$ cat config.mk
export PLATFORM = asap7
export DESIGN_NAME = seq_restoring_divider
export DESIGN_NICKNAME = d
export VERILOG_FILES = /design/src/rtl/div_pkg.sv /design/src/rtl/div_full_adder.sv /design/src/rtl/div_trial_sub.sv /design/src/rtl/seq_restoring_divider.sv
export SDC_FILE = /design/constraint.sdc
export NUM_CORES = 1
export LEC_CHECK = 0
export BUFFER_PORTS_ARGS = -buffer_cell BUFx2_ASAP7_75t_R
export CORE_ASPECT_RATIO = 1.75
export CORE_UTILIZATION = 35
export CORNER = BC
export DETAILED_ROUTE_END_ITERATION = 10
export PLACE_DENSITY_LB_ADDON = 0.15
export SLEW_MARGIN = 5
export SYNTH_ARGS = -nofsm -noshare
export SYNTH_HDL_FRONTEND = slang
export SYNTH_HIERARCHICAL = 1
export SYNTH_MINIMUM_KEEP_SIZE = 0
export SYNTH_SLANG_ARGS = --single-unit
$ cat constraint.sdc
# times in ps, capacitances in fF
create_clock -name clk -period 700 [get_ports clk]
set_input_delay 105 -clock clk [delete_from_list [all_inputs] [get_ports clk]]
set_output_delay 105 -clock clk [all_outputs]
set_load 2 [all_outputs]
$ cat src/rtl/div_pkg.sv
// Shared types for the sequential restoring divider: FSM state encoding and
// the helper that sizes the iteration counter from the operand width.
package div_pkg;

  typedef enum logic [1:0] {
    IDLE = 2'd0,
    CALC = 2'd1,
    DONE = 2'd2
  } div_state_e;

  // Counter must hold the value WIDTH itself, hence WIDTH+1 codes.
  function automatic int div_cnt_width(input int width);
    return $clog2(width + 1);
  endfunction

endpackage

$ cat src/rtl/div_full_adder.sv
// One-bit full adder, the building block of the ripple subtractor.
module div_full_adder (
  input  logic a,
  input  logic b,
  input  logic cin,
  output logic sum,
  output logic cout
);

  assign sum  = a ^ b ^ cin;
  assign cout = (a & b) | (cin & (a ^ b));

endmodule

$ cat src/rtl/div_trial_sub.sv
// Combinational WIDTH+1-bit ripple subtractor used for the trial subtraction:
// computes {0,minuend} - {0,subtrahend} as minuend + ~subtrahend + 1.
module div_trial_sub #(
  parameter int WIDTH = 4
) (
  input  logic [WIDTH-1:0] minuend,
  input  logic [WIDTH-1:0] subtrahend,
  output logic [WIDTH-1:0] diff,
  output logic             borrow
);

  logic [WIDTH:0]   a_ext;
  logic [WIDTH:0]   b_inv;
  logic [WIDTH:0]   sum;
  logic [WIDTH+1:0] carry;
  // The carry out of the extension bit is just the complement of the borrow
  // bit; it only closes the chain.
  logic             unused_cout;

  assign a_ext    = {1'b0, minuend};
  assign b_inv    = ~{1'b0, subtrahend};
  assign carry[0] = 1'b1;

  for (genvar i = 0; i <= WIDTH; i++) begin : g_bit
    div_full_adder u_fa (
      .a    (a_ext[i]),
      .b    (b_inv[i]),
      .cin  (carry[i]),
      .sum  (sum[i]),
      .cout (carry[i+1])
    );
  end

  assign diff        = sum[WIDTH-1:0];
  assign borrow      = sum[WIDTH];
  assign unused_cout = carry[WIDTH+1];

endmodule

$ cat src/rtl/seq_restoring_divider.sv
// Multi-cycle unsigned restoring divider: one shift + trial subtraction per
// clock, start/done handshake, results held until the next accepted start.
module seq_restoring_divider #(
  parameter int WIDTH = 4
) (
  input  logic             clk,
  input  logic             rst_n,
  input  logic             start,
  input  logic [WIDTH-1:0] dividend,
  input  logic [WIDTH-1:0] divisor,
  output logic             busy,
  output logic             done,
  output logic [WIDTH-1:0] quotient,
  output logic [WIDTH-1:0] remainder,
  output logic             div_by_zero
);

  import div_pkg::*;

  localparam int CNT_W = div_cnt_width(WIDTH);

  div_state_e       state_q, state_d;
  logic [CNT_W-1:0] cnt_q, cnt_d;
  logic             busy_q, busy_d;
  logic             done_q, done_d;
  logic [WIDTH-1:0] quotient_q, quotient_d;
  logic [WIDTH-1:0] remainder_q, remainder_d;
  logic             dbz_q, dbz_d;

  // Working registers; their contents only matter while in CALC.
  logic [WIDTH-1:0] dvs_q, dvs_d;
  logic [WIDTH-1:0] quo_w_q, quo_w_d;
  logic [WIDTH-1:0] rem_w_q, rem_w_d;

  logic [WIDTH-1:0] rem_sh;
  logic [WIDTH-1:0] quo_sh;
  logic [WIDTH-1:0] trial_diff;
  logic             trial_borrow;
  logic [WIDTH-1:0] rem_next;
  logic [WIDTH-1:0] quo_next;

  // {R,Q} shifted left by one as a single 2*WIDTH-bit register.
  assign rem_sh = {rem_w_q[WIDTH-2:0], quo_w_q[WIDTH-1]};
  assign quo_sh = {quo_w_q[WIDTH-2:0], 1'b0};

  div_trial_sub #(.WIDTH(WIDTH)) u_trial (
    .minuend    (rem_sh),
    .subtrahend (dvs_q),
    .diff       (trial_diff),
    .borrow     (trial_borrow)
  );

  // One restoring step: keep the difference and set the quotient bit unless the trial borrowed.
  always_comb begin
    rem_next = trial_borrow ? rem_sh : trial_diff;
    quo_next = {quo_sh[WIDTH-1:1], ~trial_borrow};
  end

  // Next-state, counter, working-register and result-register computation.
  always_comb begin
    state_d     = state_q;
    cnt_d       = cnt_q;
    quotient_d  = quotient_q;
    remainder_d = remainder_q;
    dbz_d       = dbz_q;
    dvs_d       = dvs_q;
    quo_w_d     = quo_w_q;
    rem_w_d     = rem_w_q;

    unique case (state_q)
      IDLE: begin
        if (start) begin
          if (divisor != '0) begin
            state_d = CALC;
            dvs_d   = divisor;
            quo_w_d = dividend;
            rem_w_d = '0;
            cnt_d   = CNT_W'(WIDTH);
            dbz_d   = 1'b0;
          end else begin
            // Division by zero finishes straight away with saturated quotient.
            state_d     = DONE;
            quotient_d  = '1;
            remainder_d = dividend;
            dbz_d       = 1'b1;
          end
        end
      end
      CALC: begin
        quo_w_d = quo_next;
        rem_w_d = rem_next;
        cnt_d   = cnt_q - CNT_W'(1);
        if (cnt_q == CNT_W'(1)) begin
          state_d     = DONE;
          quotient_d  = quo_next;
          remainder_d = rem_next;
        end
      end
      DONE: begin
        state_d = IDLE;
      end
      default: begin
        state_d = IDLE;
      end
    endcase

    busy_d = (state_d != IDLE);
    done_d = (state_d == DONE);
  end

  // Control and result registers, cleared asynchronously.
  always_ff @(posedge clk or negedge rst_n) begin
    if (!rst_n) begin
      state_q     <= IDLE;
      cnt_q       <= '0;
      busy_q      <= 1'b0;
      done_q      <= 1'b0;
      quotient_q  <= '0;
      remainder_q <= '0;
      dbz_q       <= 1'b0;
    end else begin
      state_q     <= state_d;
      cnt_q       <= cnt_d;
      busy_q      <= busy_d;
      done_q      <= done_d;
      quotient_q  <= quotient_d;
      remainder_q <= remainder_d;
      dbz_q       <= dbz_d;
    end
  end

  // Working datapath registers; loaded on acceptance so no reset is needed.
  always_ff @(posedge clk) begin
    dvs_q   <= dvs_d;
    quo_w_q <= quo_w_d;
    rem_w_q <= rem_w_d;
  end

  assign busy        = busy_q;
  assign done        = done_q;
  assign quotient    = quotient_q;
  assign remainder   = remainder_q;
  assign div_by_zero = dbz_q;

endmodule

$ cat asap7_excerpts/config.mk
# Excerpt of asap7/config.mk
# A value set with ?= is a default, which the design's own settings replace.
export DONT_USE_CELLS          = *x1p*_ASAP7* *xp*_ASAP7*
export DONT_USE_CELLS          += SDF* ICG*
export IO_PLACER_H             ?= M4
export IO_PLACER_V             ?= M5
export MIN_ROUTING_LAYER       ?= M2
export MIN_CLK_ROUTING_LAYER   ?= M4
export MAX_ROUTING_LAYER       ?= M7
$ cat asap7_excerpts/tech.lef
# Excerpt of asap7/lef/asap7_tech_1x_201209.lef
LAYER M2
  TYPE ROUTING ;
  DIRECTION HORIZONTAL ;
  WIDTH 0.018 ;
  PITCH 0.045 0.036 ;
END M2
LAYER M3
  TYPE ROUTING ;
  DIRECTION VERTICAL ;
  PITCH 0.036 ;
  WIDTH 0.018 ;
END M3
LAYER M4
  TYPE ROUTING ;
  DIRECTION HORIZONTAL ;
  PITCH 0.048 ;
  WIDTH 0.024 ;
END M4
LAYER M5
  TYPE ROUTING ;
  DIRECTION VERTICAL ;
  PITCH 0.048 ;
  WIDTH 0.024 ;
END M5
LAYER M6
  TYPE ROUTING ;
  DIRECTION HORIZONTAL ;
  PITCH 0.064 ;
  WIDTH 0.032 ;
END M6
LAYER M7
  TYPE ROUTING ;
  DIRECTION VERTICAL ;
  PITCH 0.064 ;
  WIDTH 0.032 ;
  TYPE ROUTING ;
  DIRECTION VERTICAL ;
END M7
# Excerpt of asap7/lef/asap7sc7p5t_28_R_1x_220121a.lef
SITE asap7sc7p5t
  CLASS CORE ;
  SIZE 0.054 BY 0.270 ;
END asap7sc7p5t
$ cat asap7_excerpts/setRC.tcl
# Excerpt of asap7/setRC.tcl
# kohm/um and fF/um, for estimates until the routed wires are extracted.
set_layer_rc -layer M2 -resistance 4.62311E-02 -capacitance 1.84542E-01
set_layer_rc -layer M3 -resistance 3.63251E-02 -capacitance 1.53955E-01
set_layer_rc -layer M4 -resistance 2.03083E-02 -capacitance 1.89434E-01
set_layer_rc -layer M5 -resistance 1.93005E-02 -capacitance 1.71593E-01
set_layer_rc -layer M6 -resistance 1.18619E-02 -capacitance 1.76146E-01
set_layer_rc -layer M7 -resistance 1.25311E-02 -capacitance 1.47030E-01
set_wire_rc -signal -resistance 3.23151E-02 -capacitance 1.73323E-01
set_wire_rc -clock -resistance 5.13971E-02 -capacitance 1.44549E-01
$ cat asap7_excerpts/cells.lib
/* Excerpt of the cell library that the flow read, with its values unchanged. It holds, for a
   selection of cell families, the type with the most total area after synthesis (run 1). Some cells
   of the worst setup path after synthesis (run 1) are included. Delay tables are given for some
   arcs of that path, cut to the rows and columns near its slews and loads. Of an arc's conditions,
   only those that set its delay on the path are kept. Units and nominal conditions, the same in
   each file, are given once. Other cells, attributes and tables are omitted. */
/* asap7/lib/NLDM/asap7sc7p5t_AO_RVT_FF_nldm_211120.lib.gz */
library (asap7sc7p5t_AO_RVT_FF_nldm_211120) {
  delay_model : table_lookup;
  capacitive_load_unit (1,ff);
  leakage_power_unit : "1pW";
  time_unit : "1ps";
  voltage_unit : "1V";
  input_threshold_pct_fall : 50;
  input_threshold_pct_rise : 50;
  nom_temperature : 0;
  nom_voltage : 0.77;
  output_threshold_pct_fall : 50;
  output_threshold_pct_rise : 50;
  slew_lower_threshold_pct_fall : 10;
  slew_lower_threshold_pct_rise : 10;
  slew_upper_threshold_pct_fall : 90;
  slew_upper_threshold_pct_rise : 90;
  operating_conditions (PVT_0P77V_0C) {
    process : 1;
    temperature : 0;
    voltage : 0.77;
  }
  cell (AO21x1_ASAP7_75t_R) {
    area : 0.08748;
    leakage_power () {
      value : 82.0151;
    }
    pin (Y) {
      direction : output;
      function : "(A1 * A2) + (B)";
    }
    pin (A1) {
      direction : input;
      capacitance : 0.620008;
      rise_capacitance : 0.620008;
      fall_capacitance : 0.611597;
    }
    pin (A2) {
      direction : input;
      capacitance : 0.634173;
      rise_capacitance : 0.634173;
      fall_capacitance : 0.634001;
    }
    pin (B) {
      direction : input;
      capacitance : 0.634463;
      rise_capacitance : 0.626818;
      fall_capacitance : 0.634463;
    }
  }
}
/* asap7/lib/NLDM/asap7sc7p5t_INVBUF_RVT_FF_nldm_220122.lib.gz */
library (asap7sc7p5t_INVBUF_RVT_FF_nldm_211120) {
  lu_table_template (delay_template_7x7_x1) {
    variable_1 : input_net_transition;
    variable_2 : total_output_net_capacitance;
  }
  cell (INVx1_ASAP7_75t_R) {
    area : 0.04374;
    leakage_power () {
      value : 32.6162;
    }
    pin (Y) {
      direction : output;
      function : "!A";
    }
    pin (A) {
      direction : input;
      capacitance : 0.683716;
      rise_capacitance : 0.683678;
      fall_capacitance : 0.683716;
    }
  }
  cell (INVx3_ASAP7_75t_R) {
    area : 0.0729;
    pin (Y) {
      direction : output;
      function : "!A";
      timing () {
        related_pin : "A";
        timing_sense : negative_unate;
        timing_type : combinational;
        cell_fall (delay_template_7x7_x1) {
          index_1 ("10, 20, 40");
          index_2 ("1.44, 2.88, 5.76");
          values ( \
            "4.88319, 6.47355, 8.99894", \
            "6.05869, 8.23703, 11.5694", \
            "7.5174, 10.3766, 14.8628" \
          );
        }
      }
    }
    pin (A) {
      direction : input;
      capacitance : 1.95945;
      rise_capacitance : 1.95867;
      fall_capacitance : 1.95945;
    }
  }
}
/* asap7/lib/NLDM/asap7sc7p5t_OA_RVT_FF_nldm_211120.lib.gz */
library (asap7sc7p5t_OA_RVT_FF_nldm_211120) {
  lu_table_template (delay_template_7x7_x1) {
    variable_1 : input_net_transition;
    variable_2 : total_output_net_capacitance;
  }
  cell (OA21x2_ASAP7_75t_R) {
    area : 0.10206;
    pin (Y) {
      direction : output;
      function : "(A1 * B) + (A2 * B)";
      timing () {
        related_pin : "A2";
        timing_sense : positive_unate;
        timing_type : combinational;
        cell_fall (delay_template_7x7_x1) {
          index_1 ("5, 10, 20");
          index_2 ("1.44, 2.88, 5.76");
          values ( \
            "16.8908, 19.3758, 23.4994", \
            "18.2879, 20.7219, 24.8418", \
            "21.2878, 23.7336, 27.8441" \
          );
        }
      }
    }
    pin (A1) {
      direction : input;
      capacitance : 0.618357;
      rise_capacitance : 0.61012;
      fall_capacitance : 0.618357;
    }
    pin (A2) {
      direction : input;
      capacitance : 0.64849;
      rise_capacitance : 0.64849;
      fall_capacitance : 0.648421;
    }
    pin (B) {
      direction : input;
      capacitance : 0.636321;
      rise_capacitance : 0.636321;
      fall_capacitance : 0.629252;
    }
  }
}
/* asap7/lib/NLDM/asap7sc7p5t_SIMPLE_RVT_FF_nldm_211120.lib.gz */
library (asap7sc7p5t_SIMPLE_RVT_FF_nldm_250407) {
  lu_table_template (delay_template_7x7) {
    variable_1 : input_net_transition;
    variable_2 : total_output_net_capacitance;
  }
  cell (AND2x2_ASAP7_75t_R) {
    area : 0.08748;
    cell_leakage_power : 91.3895;
    leakage_power () {
      value : 91.3895;
    }
    pin (Y) {
      direction : output;
      function : "(A * B)";
      timing () {
        related_pin : "A";
        timing_sense : positive_unate;
        timing_type : combinational;
        cell_fall (delay_template_7x7) {
          index_1 ("10, 20");
          index_2 ("1.44, 2.88");
          values ( \
            "16.4898, 18.7461", \
            "19.8157, 22.0731" \
          );
        }
      }
    }
    pin (A) {
      direction : input;
      capacitance : 0.565527;
      rise_capacitance : 0.565527;
      fall_capacitance : 0.554236;
    }
    pin (B) {
      direction : input;
      capacitance : 0.577011;
      rise_capacitance : 0.576139;
      fall_capacitance : 0.577011;
    }
  }
  cell (FAx1_ASAP7_75t_R) {
    area : 0.20412;
    cell_leakage_power : 145.43;
    leakage_power () {
      value : 145.43;
    }
    pin (CON) {
      direction : output;
      function : "(!A * !B) + (!A * !CI) + (!B * !CI)";
      timing () {
        related_pin : "B";
        timing_sense : negative_unate;
        timing_type : combinational;
        when : "(!A * CI)";
        cell_rise (delay_template_7x7) {
          index_1 ("5, 10");
          index_2 ("1.44, 2.88, 5.76");
          values ( \
            "18.8182, 26.2972, 41.0202", \
            "20.2073, 27.7432, 42.5337" \
          );
        }
      }
    }
    pin (SN) {
      direction : output;
      function : "(A * B * !CI) + (A * !B * CI) + (!A * B * CI) + (!A * !B * !CI)";
    }
    pin (A) {
      direction : input;
      capacitance : 2.04328;
      rise_capacitance : 2.04328;
      fall_capacitance : 2.0414;
    }
    pin (B) {
      direction : input;
      capacitance : 2.24198;
      rise_capacitance : 2.23871;
      fall_capacitance : 2.24198;
    }
    pin (CI) {
      direction : input;
      capacitance : 1.65129;
      rise_capacitance : 1.64904;
      fall_capacitance : 1.65129;
    }
  }
}
/* asap7/lib/NLDM/asap7sc7p5t_SEQ_RVT_FF_nldm_220123.lib */
library (asap7sc7p5t_SEQ_RVT_FF_nldm_220123) {
  cell (DFFASRHQNx1_ASAP7_75t_R) {
    area : 0.37908;
    leakage_power () {
      value : 190.671;
    }
    pin (QN) {
      direction : output;
      function : "IQN";
    }
    pin (CLK) {
      direction : input;
      capacitance : 0.503152;
      rise_capacitance : 0.503152;
      fall_capacitance : 0.502958;
    }
    pin (D) {
      direction : input;
      capacitance : 0.623429;
      rise_capacitance : 0.623429;
      fall_capacitance : 0.620511;
    }
    pin (RESETN) {
      direction : input;
      capacitance : 0.802909;
      rise_capacitance : 0.802909;
      fall_capacitance : 0.800303;
    }
    pin (SETN) {
      direction : input;
      capacitance : 1.16446;
      rise_capacitance : 1.16211;
      fall_capacitance : 1.16446;
    }
    ff (IQN,IQNN) {
      clear : "!SETN";
      clocked_on : "CLK";
      next_state : "!D";
      preset : "!RESETN";
    }
  }
}
# The excerpt's cells in the synthesized netlist (run 1)
[synth_cells_by_type]
columns = ["cell_type", "count", "area_um2"]
rows = [
  ["DFFASRHQNx1", 15, 5.686],
  ["AO21x1", 17, 1.487],
  ["INVx1", 27, 1.181],
  ["FAx1", 5, 1.021],
  ["INVx3", 14, 1.021],
  ["AND2x2", 11, 0.962],
  ["OA21x2", 9, 0.919],
  ["other types (20)", 57, 8.325],
  ["total", 155, 20.602],
]

# Cell delays on the worst setup path before layout (run 1)
# OpenSTA, ideal clock, no wires.
[synth_launch]
path_kind = "register -> register"
launch_clock_arrival_ps = 0.0
[synth_path_arcs]
columns = ["cell_type", "arc", "edge_in_out", "input_slew_ps", "fanout", "load_cap_fF", "arc_delay_ps"]
rows = [
  ["DFFHQNx1", "CLK to QN", "rise to fall", 0.0, 2, 1.77, 35.6],
  ["INVx1", "A to Y", "fall to rise", 19.1, 1, 1.96, 12.9],
  ["INVx3", "A to Y", "rise to fall", 16.4, 1, 2.24, 6.7],
  ["FAx1", "B to CON", "fall to rise", 7.8, 1, 1.96, 22.3],
  ["INVx3", "A to Y", "rise to fall", 38.3, 1, 1.65, 7.8],
  ["FAx1", "CI to CON", "fall to rise", 10.1, 1, 1.96, 21.6],
  ["INVx3", "A to Y", "rise to fall", 38.4, 1, 1.65, 7.8],
  ["FAx1", "CI to CON", "fall to rise", 10.1, 1, 1.96, 21.6],
  ["INVx3", "A to Y", "rise to fall", 38.4, 1, 1.65, 7.8],
  ["FAx1", "CI to CON", "fall to rise", 10.1, 1, 1.96, 21.6],
  ["INVx3", "A to Y", "rise to fall", 38.4, 1, 1.65, 7.8],
  ["FAx1", "CI to SN", "fall to fall", 10.1, 1, 1.96, 43.4],
  ["INVx3", "A to Y", "fall to rise", 34.5, 5, 2.99, 12.0],
  ["INVx1", "A to Y", "rise to fall", 14.3, 6, 3.30, 13.6],
  ["AND2x2", "A to Y", "fall to fall", 18.9, 2, 1.81, 20.0],
  ["OA21x2", "A2 to Y", "fall to fall", 8.3, 1, 0.63, 16.4],
  ["AO21x1", "B to Y", "fall to fall", 6.1, 1, 0.62, 14.9],
]
[synth_capture]
arrival_ps = 293.9
required_time_ps = 691.8
setup_slack_ps = 397.9

==> results.tsv, run 1 <==
metric	value	unit
status	finished clean	
grtUsagem4	1.44	%
final.setup.worst_slack	388	ps
p_total	0.370	mW
arrival	353	ps
vias	1369	
clock_sinks	26	
min_period_over_period	44.5	%
grt_pass1_vias	1356	
hold_end	cnt_q[2]$_DFFE_PN0P_	
critPathLaunchType	flip-flop	
finalNonFillerCells	264	
setup_violations	0	
finalHoldWorstSlack	37.8	ps
reg2reg_to	rem_w_q[1]$_SDFFCE_PN0P_	
cts_made_buffers	3	
fin_area	24.9	sq um
wire_per_inst	1.44	um
grtUsagem2	10.1	%
required	741	ps
grt_usage	5.30	%
root_buffer	BUFx2	
htree_levels	1	
antenna_cells	0	
placed_area	24.6	sq um
grt_overflow	0	
drt_wl_total	381	um
p_per_area	14900	mW/mm^2
cts_resized	0	
fin_crit	312	ps
m3_usage	12.3	%
setup_tns	0	ps
finalClockSkew	3.47	ps
synth_area	20.5	sq um
max_freq	3210	MHz
hold_depth	1	
relSlewSlack	73.6	%
die_w	7.79	um
core_area	57.2	sq um
crit_type	flip-flop to flip-flop	
syn-mean-instance-area	0.133	sq um
routed_via_density	5.19	
grt_max_degree	16	
dp_hpwl	310	um
max_cap_viol_count	0	
gp_congestion	0.518	
first_iter_violations	30	
clk_latency	38	ps
drive_above_1_share	35.3	%
r2r_slack	388	ps
floorplan.rows	37	
worstHoldPathType	flip-flop to flip-flop	
critical_path.max_fanout	6	
ff2ff_path_depth	16	
firstDrtPassIters	2	
clk_pin_slew_worst_paths	34	ps
grt-busiest-layer	M3	
ir_drop	3.96	mV
hold_viol_final	0	
fill_cells	334	
register_area	8.89	sq um
syn2layout_area_growth	21.1	%
cts_tree	done	
ys_warn_count	38	
antenna_left	0	
holdCritStartpoint	cnt_q[2]$_DFFE_PN0P_	
start_util	35.9	%
route.detailed.drc	0	
finalCoreUtilization	43.5	%
die_h	12.1	um
cts_buffer_depth	2	
nNetsFinal	207	
dp_cells	260	
p_leak	11.8	nW
grt_pass1_wl	636	um
multiInputGateArea	9.01	sq um
cts_setup_buffers	0	
crit_path_end_kind	flip-flop	
final_max_slew_viol_count	0	
dp_slack	384	ps
hold_buffers	0	
synthCells	154	
ios	22	
io_buffers	21	
rr_startpoint	dvs_q[0]$_DFFE_PP_	
rsz0062_at_grt	false	
worstMarginPinSlew	84.6	ps
die-area	94.5	sq um
[worst max-delay path, cell delays in order (launching register included)]
cell      delay, ps
DFFHQNx1         44
INVx1            13
INVx3             7
FAx1             23
INVx3             8
FAx1             22
INVx3             8
FAx1             22
INVx3             8
FAx1             22
INVx3             8
FAx1             45
INVx3            14
INVx1            16
AND2x2           22
OA21x2           17
AO21x1           16
[worst max path at each step]
stage | from | cells after the start | end | slack [ps]
finish | dvs_q[0]$_DFFE_PP_ | 16 | rem_w_q[1]$_SDFFCE_PN0P_ | 388
CTS | dvs_q[0]$_DFFE_PP_ | 16 | remainder[2]$_DFFE_PN0P_ | 388
detailed placement | dvs_q[0]$_DFFE_PP_ | 16 | rem_w_q[1]$_SDFFCE_PN0P_ | 384
global route | dvs_q[0]$_DFFE_PP_ | 16 | rem_w_q[1]$_SDFFCE_PN0P_ | 378
global placement | dvs_q[0]$_DFFE_PP_ | 16 | rem_w_q[2]$_SDFFCE_PN0P_ | 388
floorplan | dvs_q[0]$_DFFE_PP_ | 16 | rem_w_q[0]$_SDFFCE_PN0P_ | 398
[power by group]
part	internal (mW)	switching [mW]
sequential	0.0991	0.0166
combinational	0.115	0.115
clock	0.00678	0.0181
total	0.221	0.150
[placed cells by master (no fill, tap or decap)]
cell type and instances:
OR4x1 5, OA21x2 9, TIEHIx1 17, FAx1 5, INVx3 14, DFFHQNx1 11, OR4x2 1, NAND2x2 1
AO22x1 4, INVx2 1, AO32x1 5, OA31x2 4, OR3x1 1, DFFASRHQNx1 15, AOI22x1 1, AND3x1 6
XNOR2x2 2, TIELOx1 1, AND2x2 11, NAND2x1 1, OAI21x1 2, OR5x1 1, BUFx2 24, INVx1 27
AO21x1 17, NOR2x1 4
[metal layers]
layer  up-vias  routed length, um  part of all wire, %
M7           -                  0                    0
M6           0                  0                    0
M5           0                  9                  2.4
M4          11                 21                  5.5
M3          54                215                   56
M2         763                134                   35
M1         541                  -                    -
[registers in the layout (all words and copies together) (netlist names)]
register and count:
dvs_q 4, quo_w_q 4, quotient 4, remainder 4
cnt_q 3, rem_w_q 3, busy 1, div_by_zero 1
done 1, state_q 1
[layout make-up]
class                   count  area share [%]
well taps                  74            8.68
clock buffers               3           0.880
clock inverters             1           0.293
multi-input cells          80            36.2
flip-flops and latches     26            35.8
tie cells                  18            3.17
inverters                  41            8.80
repair buffers             21            6.16
(Power assumes the default switching activity.)
==> inputs of run 2 (changes only) <==
==> constraint.sdc (replaced) <==
# times in ps, capacitances in fF
create_clock -name clk -period 250 [get_ports clk]
set_input_delay 37.5 -clock clk [delete_from_list [all_inputs] [get_ports clk]]
set_output_delay 37.5 -clock clk [all_outputs]
set_load 2 [all_outputs]
==> run 2 against run 1 <==
Compared with the run above: the run now ends with negative setup slack unresolved; global-route usage barely moved; clock power rose to 2.8 times the previous value; non-clock buffer count up 9; core utilization is 1.8 points higher; routed wire length down 2.4%; sequential cell count unchanged.
==> results.tsv, run 2 (same netlist as run 1, synthesis figures left out) <==
metric	value	unit	change
wire_per_inst	1.36	um	-5.6%
drt_wl_total	372	um	-2.4%
nNetsFinal	216		+4.3%
gp_congestion	0.519		+0.15%
start_util	35.9	%	unchanged
die_h	12.1	um	unchanged
critPathLaunchType	flip-flop		
critical_path.max_fanout	5		-1
vias	1364		-0.37%
wl_m2	124	um	-7.5%
arrival	324	ps	-30 ps
crit_type	flip-flop to flip-flop		
rr_startpoint	dvs_q[0]$_DFFE_PP_		
finalCoreUtilization	45.3	%	+1.8 points
worstMarginPinSlew	59.2	ps	-25.4 ps
max_cap_viol_count	0		unchanged
layout_commonest_cell	INVx1		
clock_sinks	26		unchanged
cpMaxStageDelayCell	DFFHQNx1		
cp_cell_sequence	INVx1 > INVx3 > FAx1 > INVx3 > FAx1 > INVx3 > FAx1 > INVx3 > FAx1 > INVx3 > FAx1 > BUFx3 > INVx4 > AND2x2 > OA31x2 > AO21x1		
grtUsagem2	10.3	%	+0.15 points
fin_area	25.9	sq um	+4.2%
required	275	ps	-466 ps
syn2layout_area_growth	26.2	%	
floorplan.rows	37		unchanged
route.detailed.drc	0		unchanged
worst-path-stages	16		unchanged
grt_overflow	0		unchanged
dp_cells	268		+3.1%
violations	negative setup slack		
die_w	7.79	um	unchanged
core_area	57.2	sq um	unchanged
slowest_delay	43	ps	-3 ps
worstHoldPathType	input port to async pin		
root_buffer	BUFx2		
fin_crit	298	ps	-13.6 ps
grt_max_degree	16		unchanged
multiInputGateArea	9.24	sq um	+2.6%
finalHoldWorstSlack	7.83	ps	-29.9 ps
io_buffers	21		unchanged
hold_viol_final	0		unchanged
m3_usage	12.1	%	-0.19 points
reg2reg_to	remainder[1]$_DFFE_PN0P_		
r2r_slack	-48	ps	-436 ps
wl_m4	29	um	+38%
grt_pass1_vias	1404		+3.5%
placed_area	25.3	sq um	+3.0%
final.setup.worst_slack	-48.2	ps	-436 ps
htree_levels	1		unchanged
crit_path_end_kind	flip-flop		
grt_pass1_wl	646	um	+1.6%
cts_buffer_depth	2		unchanged
dp_hpwl	304	um	-1.8%
path_buf_inv	8		unchanged
firstDrtPassIters	2		unchanged
die-area	94.5	sq um	unchanged
max_freq	3350	MHz	+4.6%
finalClockSkew	4.83	ps	+1.36 ps
grt_usage	5.30	%	about the same
min_period_over_period	119	%	+75 points
ir_drop	10.9	mV	+170%
relSlewSlack	81.5	%	+7.9 points
status	finished, violations left		
fill_cells	304		-9.0%
cts_made_buffers	3		unchanged
grtUsagem4	1.80	%	+0.36 points
p_per_area	42600	mW/mm^2	+190%
cts_setup_buffers	0		unchanged
grt-busiest-layer	M3		
clk_pin_slew_worst_paths	35	ps	about the same
setup_violations	9		+9
most-common-layout-cells	INVx1, BUFx2, AO21x1, TIEHIx1, DFFASRHQNx1		
finalNonFillerCells	273		+3.4%
crit_start	dvs_q[0]$_DFFE_PP_		
routed_via_density	5.00		-3.6%
wl_m3	209	um	-2.8%
rsz0062_at_grt	true		
setup_tns	-380	ps	-380 ps
p_leak	12.9	nW	+9.2%
antenna_cells	0		unchanged
cts_tree	done		
ios	22		unchanged
path_delay_family	adder cells		
register_area	8.89	sq um	unchanged
final_max_slew_viol_count	0		unchanged
first_iter_violations	38		+27%
cp-endpoint	remainder[1]$_DFFE_PN0P_		
clk_latency	39	ps	about the same
antenna_left	0		unchanged
ff2ff_path_depth	16		unchanged
drive_above_1_share	38.7	%	+3.4 points
-- run 2: cell types whose count changed in the layout (fill, tap and decap cells not counted), sizes merged --
cell	change
BUF	+9
-- run 2: repair_timing --
item / CTS / global route
gates resized for setup: 3 / 2
hold buffers: 1 / 0
pin swaps: 1 / 0
setup endpoints to repair: 9 / 9
endpoints found under the hold margin: 11 / 0
-- run 2: final cells by class --
type	instances	share of cell area, %
Clock inverter	1	0.281
Tap cell	74	8.33
Inverter	41	8.61
Clock buffer	3	0.844
Sequential cell	26	34.3
Tie cell	18	3.04
Timing Repair Buffer	30	8.89
Multi-Input combinational cell	80	35.7
-- run 2: metrics by stage --
| stage | worst slack [ps] | total power, mW |
|---|---|---|
| after detailed placement | -45.9 | 1.02 |
| final | -48.2 | 1.10 |
| after CTS | -50.5 | 1.11 |
| after floorplan | -45.5 | 0.905 |
| after global routing | -63.2 | 1.15 |
| after global placement | -43.0 | 1.01 |
-- run 2: how the worst min path moves through the flow --
stage	startpoint	to	slack (ps)	cells after the start
floorplan	rst_n	busy$_DFF_PN0_	21	0
global placement	cnt_q[2]$_DFFE_PN0P_	cnt_q[2]$_DFFE_PN0P_	38	1
detailed placement	cnt_q[2]$_DFFE_PN0P_	cnt_q[2]$_DFFE_PN0P_	39	1
CTS	rst_n	div_by_zero$_DFFE_PN0P_	10	2
global route	rst_n	div_by_zero$_DFFE_PN0P_	8	2
finish	rst_n	cnt_q[0]$_DFFE_PN0P_	8	2
-- run 2: per-layer routing --
metal,vias to the layer above,share of wire (%)
M6,0,0
M1,558,-
M7,-,0
M5,0,2.2
M4,8,7.8
M2,740,33
M3,58,56
-- run 2: report_power, final --
part | switching (mW) | internal [mW] | total, mW
sequential | 0.0339 | 0.277 | 0.311
clock | 0.0498 | 0.0189 | 0.0687
combinational | 0.353 | 0.372 | 0.725
total | 0.437 | 0.668 | 1.10
==> inputs of run 3 (changes only) <==
--- a/config.mk
+++ b/config.mk
@@ -6,6 +6,8 @@
 export NUM_CORES = 1
 export LEC_CHECK = 0
 export BUFFER_PORTS_ARGS = -buffer_cell BUFx2_ASAP7_75t_R
+export CELL_PAD_IN_SITES_DETAIL_PLACEMENT = 0
+export CELL_PAD_IN_SITES_GLOBAL_PLACEMENT = 1
 export CORE_ASPECT_RATIO = 1.75
 export CORE_UTILIZATION = 35
 export CORNER = BC
==> run 3 against run 2 <==
Compared with the run above: the run still ends with negative setup slack unresolved; clock skew barely moved; critical path depth did not move; core utilization fell by 0.28 points; critical path type unchanged; largest cell class unchanged; largest power group unchanged.
==> results.tsv, run 3 (same netlist as run 1, synthesis figures left out) <==
metric	value	unit	change
path_delay_family	adder cells		
layout_commonest_cell	INVx1		
cts_setup_buffers	0		unchanged
fill_cells	313		+3.0%
final.setup.worst_slack	-49.5	ps	-1.35 ps
p_leak	12.7	nW	-1.4%
cts_made_buffers	3		unchanged
path_common_cell	INVx3		
core_area	57.2	sq um	unchanged
wire_per_inst	1.38	um	+1.2%
die_w	7.79	um	unchanged
worstMarginPinSlew	61.2	ps	+2.02 ps
cts_buffer_depth	2		unchanged
die_h	12.1	um	unchanged
routed_via_density	5.20		+4.1%
route.detailed.drc	0		unchanged
relSlewSlack	80.9	%	-0.63 points
grt_pass1_vias	1402		-0.14%
vias	1415		+3.7%
most-common-layout-cells	INVx1, BUFx2, AO21x1, TIEHIx1		
critical_path.max_fanout	5		unchanged
violations	negative setup slack		
antenna_left	0		unchanged
grt_usage	5.33	%	+0.031 points
root_buffer	BUFx2		
crit_path_end_kind	flip-flop		
finalClockSkew	4.82	ps	-0.00313 ps
ios	22		unchanged
required	276	ps	about the same
max_freq	3340	MHz	-0.45%
top_layer_used	M5		
slowest_delay	43	ps	about the same
worstHoldPathType	input port to async pin		
first_iter_violations	43		+13%
die-area	94.5	sq um	unchanged
rsz0062_at_grt	true		
nNetsFinal	215		-0.46%
io_buffers	21		unchanged
register_area	8.89	sq um	unchanged
grt_max_degree	16		unchanged
ir_drop	12.2	mV	+13%
wl_m2	126	um	+1.6%
final_max_slew_viol_count	0		unchanged
fin_area	25.7	sq um	-0.62%
dp_hpwl	305	um	+0.33%
start_util	35.9	%	unchanged
drt_wl_total	375	um	+0.81%
cts_tree	done		
critPathLaunchType	flip-flop		
grt_pass1_wl	644	um	-0.31%
setup_violations	9		unchanged
path_buf_inv	8		unchanged
wl_m3	204	um	-2.4%
gp_congestion	0.523		+0.69%
fin_crit	300	ps	+1.35 ps
crit_type	flip-flop to flip-flop		
antenna_cells	0		unchanged
cpMaxStageDelayCell	DFFHQNx1		
grt_overflow	0		unchanged
arrival	326	ps	+2 ps
htree_levels	1		unchanged
clk_latency	39	ps	about the same
multiInputGateArea	9.19	sq um	-0.63%
placed_area	25.2	sq um	-0.35%
cp_cell_sequence	INVx1 > INVx3 > FAx1 > INVx3 > FAx1 > INVx3 > FAx1 > INVx3 > FAx1 > INVx3 > FAx1 > BUFx3 > INVx3 > AND2x2 > OA31x2 > AO21x1		
p_per_area	42700	mW/mm^2	+0.16%
setup_tns	-394	ps	-13.9 ps
wl_m4	31	um	+6.9%
clock_sinks	26		unchanged
floorplan.rows	37		unchanged
hold_viol_final	0		unchanged
syn2layout_area_growth	25.4	%	
firstDrtPassIters	2		unchanged
status	finished, violations left		
min_period_over_period	120	%	+0.54 points
max_cap_viol_count	0		unchanged
clk_pin_slew_worst_paths	35	ps	about the same
drive_above_1_share	38.4	%	-0.31 points
## run 3: cell count changes in the layout (fill, tap and decap cells not counted)
cell | before | now
INVx3 | 14 | 15
BUFx3 | 8 | 7
AND2x2 | 7 | 8
INVx4 | 1 | 0
AND2x4 | 4 | 3
## run 3: power by group
group | total [mW] | internal, mW | switching (mW)
clock network | 0.0698 | 0.0190 | 0.0509
logic | 0.718 | 0.365 | 0.353
registers | 0.311 | 0.277 | 0.0340
## run 3: worst paths after layout
| path | depth (start not counted) | slack [ps] | endpoint | start |
|---|---|---|---|---|
| min | 2 | 8 | div_by_zero$_DFFE_PN0P_ | rst_n |
| min reg2reg | 1 | 38 | div_by_zero$_DFFE_PN0P_ | div_by_zero$_DFFE_PN0P_ |
| max in group asynchronous | 2 | 227 | quotient[0]$_DFFE_PN0P_ | rst_n |
| max | 16 | -50 | remainder[2]$_DFFE_PN0P_ | dvs_q[0]$_DFFE_PP_ |
| max reg2reg | 16 | -50 | remainder[2]$_DFFE_PN0P_ | dvs_q[0]$_DFFE_PP_ |
| min in group clk | 2 | 10 | dvs_q[0]$_DFFE_PP_ | divisor[0] |
## run 3: area by class of cell
type                    count  area share [%]
multi-input cells          80            35.7
flip-flops and latches     26            34.5
repair buffers             29            8.61
inverters                  41            8.61
well taps                  74            8.38
tie cells                  18            3.06
clock buffers               3           0.849
clock inverters             1           0.283
## run 3: metal layers
metal	track usage (%)	up-vias
M2	10.5	762
M5	1.70	0
M3	12.0	86
M7	0	-
M1	-	556
M6	0	0
M4	1.53	11
## run 3: worst reg2reg max path, stage by stage, from the launching register on
cell and delay, ps:
DFFHQNx1 43, INVx1 12, INVx3 7, FAx1 23, INVx3 8, FAx1 22
INVx3 8, FAx1 22, INVx3 8, FAx1 22, INVx3 8, FAx1 28
BUFx3 17, INVx3 8, AND2x2 17, OA31x2 20, AO21x1 14
## run 3: metrics by stage
stage          instances  util (%)  total power, mW  setup slack (ps)  hold slack [ps]
2_1_floorplan        169         -            0.905             -45.5             20.6
3_3_place_gp         267      44.1             1.01             -43.6             37.9
3_5_place_dp         267      44.1             1.01             -46.4             38.8
4_1_cts              272      45.0             1.11             -51.2             9.22
5_1_grt              272      45.0             1.15             -61.2             7.40
6_report             272      45.0             1.10             -49.5             7.70
## run 3: timing repair
item                       in CTS  in global routing
resized for setup               3                  0
hold endpoints to repair        9                  0
gates cloned                    0                  0
hold buffers                    1                  0
setup endpoints to repair       9                  9
pin swaps                       2                  0
